## config.mk

```make
export PLATFORM = ihp-sg13g2
export DESIGN_NAME = fpnew_pipe_elastic
export DESIGN_NICKNAME = d
export VERILOG_FILES = /design/src/rtl/fpnew_pipe_elastic.sv
export SDC_FILE = /design/constraint.sdc
export NUM_CORES = 1
export LEC_CHECK = 0
export ABC_AREA = 1
export BUFFER_PORTS_ARGS = -buffer_cell sg13g2_buf_2
export CAP_MARGIN = 20
export CORE_MARGIN = 20
export CORE_UTILIZATION = 50
export CTS_CLUSTER_SIZE = 6
export DETAILED_ROUTE_END_ITERATION = 6
export PLACE_DENSITY = 0.79
export SLEW_MARGIN = 20
export SYNTH_ARGS = -nofsm -noshare
export SYNTH_HDL_FRONTEND = slang
export SYNTH_SLANG_ARGS = --single-unit
```

## constraint.sdc

```tcl
create_clock -name clk_i -period 2.3 [get_ports clk_i]
set_input_delay 0.115 -clock clk_i [delete_from_list [all_inputs] [get_ports clk_i]]
set_output_delay 0.115 -clock clk_i [all_outputs]
set_load 0.05 [all_outputs]
```

## src/rtl/fpnew_pipe_elastic.sv

```systemverilog
// Elastic valid/ready pipeline for FP units: NumPipeRegs stages, flush, occupancy, bubble collapsing.
// Define FPNEW_PIPE_SKID_EN to add a one-entry output skid register that cuts out_ready_i -> in_ready_o.
module fpnew_pipe_elastic #(
  parameter int unsigned DataWidth   = 64,
  parameter int unsigned NumPipeRegs = 2,
  parameter int unsigned OccWidth    = $clog2(NumPipeRegs + 2)
) (
  input  logic                                           clk_i,
  input  logic                                           rst_ni,
  input  logic [DataWidth-1:0]                           data_i,
  input  logic                                           in_valid_i,
  output logic                                           in_ready_o,
  input  logic                                           flush_i,
  output logic [DataWidth-1:0]                           data_o,
  output logic                                           out_valid_o,
  input  logic                                           out_ready_i,
  output logic [((NumPipeRegs > 0) ? NumPipeRegs : 1)-1:0] stage_valid_o,
  output logic [OccWidth-1:0]                            occupancy_o,
  output logic                                           busy_o
);

  if (NumPipeRegs == 0) begin : g_bypass
    assign data_o        = data_i;
    assign out_valid_o   = in_valid_i;
    assign in_ready_o    = out_ready_i;
    assign stage_valid_o = '0;
    assign occupancy_o   = '0;
    assign busy_o        = in_valid_i;
  end else begin : g_pipe
    localparam int unsigned N = NumPipeRegs;

    logic [N-1:0]         valid_q;
    logic [N-1:0]         valid_d;
    logic [N-1:0]         ready_s;
    logic [DataWidth-1:0] data_q [N];
    logic                 last_ready_s;
    logic                 ready_acc_s;
    logic                 skid_valid_s;
    logic [OccWidth-1:0]  occ_s;

    always_comb begin
      valid_d    = '0;
      valid_d[0] = in_valid_i;
      for (int i = 1; i < int'(N); i++) begin
        valid_d[i] = valid_q[i-1];
      end
    end

    // A stage may advance if anything downstream of it (itself included) has a free slot.
    always_comb begin
      ready_acc_s = last_ready_s;
      ready_s     = '0;
      for (int i = int'(N) - 1; i >= 0; i--) begin
        ready_acc_s = ready_acc_s | ~valid_q[i];
        ready_s[i]  = ready_acc_s;
      end
    end

    always_ff @(posedge clk_i or negedge rst_ni) begin
      if (!rst_ni) begin
        valid_q <= '0;
      end else if (flush_i) begin
        valid_q <= '0;
      end else begin
        for (int i = 0; i < int'(N); i++) begin
          if (ready_s[i]) begin
            valid_q[i] <= valid_d[i];
          end
        end
      end
    end

    // Payload registers only load real items and are left untouched by flush.
    always_ff @(posedge clk_i or negedge rst_ni) begin
      if (!rst_ni) begin
        for (int i = 0; i < int'(N); i++) begin
          data_q[i] <= '0;
        end
      end else begin
        if (ready_s[0] && valid_d[0]) begin
          data_q[0] <= data_i;
        end
        for (int i = 1; i < int'(N); i++) begin
          if (ready_s[i] && valid_d[i]) begin
            data_q[i] <= data_q[i-1];
          end
        end
      end
    end

`ifdef FPNEW_PIPE_SKID_EN
    logic                 skid_valid_q;
    logic                 skid_valid_d;
    logic                 skid_load_s;
    logic [DataWidth-1:0] skid_data_q;

    assign last_ready_s = ~skid_valid_q;
    assign skid_load_s  = ~skid_valid_q & valid_q[N-1] & ~out_ready_i;

    always_comb begin
      if (skid_valid_q) begin
        skid_valid_d = ~out_ready_i;
      end else begin
        skid_valid_d = valid_q[N-1] & ~out_ready_i;
      end
    end

    always_ff @(posedge clk_i or negedge rst_ni) begin
      if (!rst_ni) begin
        skid_valid_q <= 1'b0;
      end else if (flush_i) begin
        skid_valid_q <= 1'b0;
      end else begin
        skid_valid_q <= skid_valid_d;
      end
    end

    always_ff @(posedge clk_i or negedge rst_ni) begin
      if (!rst_ni) begin
        skid_data_q <= '0;
      end else if (skid_load_s) begin
        skid_data_q <= data_q[N-1];
      end
    end

    assign skid_valid_s = skid_valid_q;
    assign out_valid_o  = skid_valid_q | valid_q[N-1];
    assign data_o       = skid_valid_q ? skid_data_q : data_q[N-1];
`else
    assign last_ready_s = out_ready_i;
    assign skid_valid_s = 1'b0;
    assign out_valid_o  = valid_q[N-1];
    assign data_o       = data_q[N-1];
`endif

    always_comb begin
      occ_s = OccWidth'(skid_valid_s);
      for (int i = 0; i < int'(N); i++) begin
        occ_s = occ_s + OccWidth'(valid_q[i]);
      end
    end

    assign in_ready_o    = ready_s[0];
    assign stage_valid_o = valid_q;
    assign occupancy_o   = occ_s;
    assign busy_o        = in_valid_i | (|valid_q) | skid_valid_s;
  end

endmodule

```

==> flow_summary.toml <==
[sta]
setup_viol = 0
max_freq_mhz = 619
final_max_slew_viol_count = 0
rsz0062_at_grt = "no"
period_minus_slack_ps = 1610
finalCritPeriodShare_pct = 70.2
fin_setup_tns_ps = 0
hold_ws_ps = 66.0
fanout_violations = 1
fin_skew_ps = 5.96
final_hold_viol_count = 0
tightest_slew_ps = 287
slew_headroom_pct = 88.6

[place]
gp_congestion = 0.554
dp.cells = 740
dp_hpwl_um = 15900
io_buffer_count = 139

[drt]
wirelength_um = 21800
wl_per_cell_um = 25.4
first_pass_iters = 4
wl_metal2_um = 12300
drtIter0Drc = 240
ant_nets = 0
wl_metal4_um = 400
dr_total_vias = 4687
dr_wl_metal3_um = 9120
drcViolationCount = 0
vias_per_cell = 5.46

[run]
maxCapViolCount = 0

[floorplanning]
nWellTaps = 0
num_rows = 38
io_pins = 140
core_um2 = 21200
fp.dieArea_um2 = 35400
die_x_um = 188
die_y_um = 188
initial_utilization_pct = 51.7

[cells_and_area]
final_layout_size_suffix_gt1_share_pct = 36.6
finalNonFillerCells = 858
final_common_cell = "buf_2"
multi_input_area_um2 = 3080
final_util_pct = 67.0
seqCellArea_um2 = 6370
nets = 927
layout_common_cells = "buf_2, dfrbpq_1, nand2_2"
antenna-diode-count = 0
nFillCells = 959
syn2layout_area_growth_pct = 29.7

[status]
failed_checks = "max-fanout violations"
status = "finished with violations"

[global_routing]
grt_pass1_wl_um = 33800
grt_pass1_vias = 4905
grt_start_max_net_pins = 17
antenna_found_initial = 0
overflow = 0
grt_use_total_pct = 8.33

[yosys]
synth.area.mux_share_pct = 0
synth-simple-area-share_pct = 22.5
synth_compound_area_share_pct = 5.45
ys_ff_latch = 130
yosysWarningCount = 1
syn_area_um2 = 11000
syn_inst = 628
ys_types = 15
seq_area_frac_synth_pct = 58.0
avgSynthCellArea_um2 = 17.5
synth_comb_area_leader = "simple AND/OR/NAND/NOR gates"
synth_nets = 697
synth-xor-area-share_pct = 0.132

[clocking]
clk_pin_slew_ps = 20
insertion_delay_ps = 360
cts_buffer_depth = 3
cts-root-buf = "buf_8"
cts_tree = "done"
cts_inserted_buffers = 49
clkSinkCount = 130
cts_htree_levels = 5

[power_and_ir_drop]
total_leakage_power_nw = 577
power.density_nw_per_um2 = 513
irDropWorstVdd_uv = 5870

[critical_path]
critPathKind = "reg2reg"
endpoint_kind = "register"
start_kind = "register"
worstPathMaxFanout = 7
worstPathRequired_ps = 2540
arrival_ps = 1850

[hold_path]
hp-class = "in2reg"
[where the power goes]
part | internal [W] | switching, W | total [W]
logic | 0.000314 | 0.000593 | 0.000907
clock network | 0.00206 | 0.000822 | 0.00288
registers | 0.00340 | 0.000116 | 0.00352
[per-layer routing]
| metal | GRT usage (%) | share of wire [%] |
|---|---|---|
| Metal4 | 0.0629 | 1.8 |
| Metal3 | 12.3 | 42 |
| Metal2 | 22.0 | 56 |
| Metal5 | 0 | 0 |
[worst max-delay path: stages (launching register included)]
cell	delay (ps)
dfrbpq_1	250
nand3_1	290
buf_1	190
buf_1	140
buf_1	150
nand3_1	60
dlygate4sd3_1	380
nand2_2	40
[flip-flops by register name (all words and copies together) (netlist names)]
register       cells
data_o            64
g_pipe.data_q     64
stage_valid_o      2
[what timing repair did]
item,4_1_cts,5_1_grt
gates resized for setup,0,0
setup buffers,0,0
hold endpoints to repair,66,0
hold buffers,67,0
[cell families (layout without fill, tap and decap cells)]
| family | count (synthesis) | after routing |
|---|---|---|
| flops | 130 | 130 |
| buf+inv | 169 | 399 |
| simple gates | 262 | 262 |
| xor+xnor | 1 | 1 |
| compound gates | 66 | 66 |
[through the flow]
step	setup slack, ps	area [um^2]	total power, W
after floorplan	1310	11000	0.00415
after global placement	970	11600	0.00434
after detailed placement	853	11600	0.00437
after CTS	671	14200	0.00732
after global routing	560	14200	0.00752
final	685	14200	0.00730
[synthesized netlist by cell type, drive strengths merged]
cell	count	area share [%]
dfrbpq	130	58
buf	101	11
nand2	196	17
nand3	65	5.4
o21ai	64	5.3
a21oi	2	0.17
inv	68	3.4
xor2	1	0.13
nand3b	1	0.12
[path summary, 6_finish.rpt]
path                                                from                        endpoint  slack, ps  depth (start not counted)
max                         stage_valid_o[1]$_DFFE_PN0P_  g_pipe.data_q[124]$_DFFE_PN0P_        690                          7
min                                           in_valid_i  g_pipe.data_q[120]$_DFFE_PN0P_         70                          4
max reg2reg                 stage_valid_o[1]$_DFFE_PN0P_  g_pipe.data_q[124]$_DFFE_PN0P_        690                          7
min reg2reg                g_pipe.data_q[64]$_DFFE_PN0P_   g_pipe.data_q[64]$_DFFE_PN0P_        280                          2
max in group asynchronous                         rst_ni  g_pipe.data_q[102]$_DFFE_PN0P_       1630                          4
min in group asynchronous                         rst_ni   g_pipe.data_q[94]$_DFFE_PN0P_        120                          2
[final cells by class]
cell class                      instances  share of cell area, %
Clock buffer                           49                   10.6
Clock inverter                          2                 0.0765
Inverter                               68                   2.61
Multi-Input combinational cell        329                   21.6
Sequential cell                       130                   44.7
Timing Repair Buffer                  280                   20.4
No activity file was read; power rests on OpenSTA's default activity.
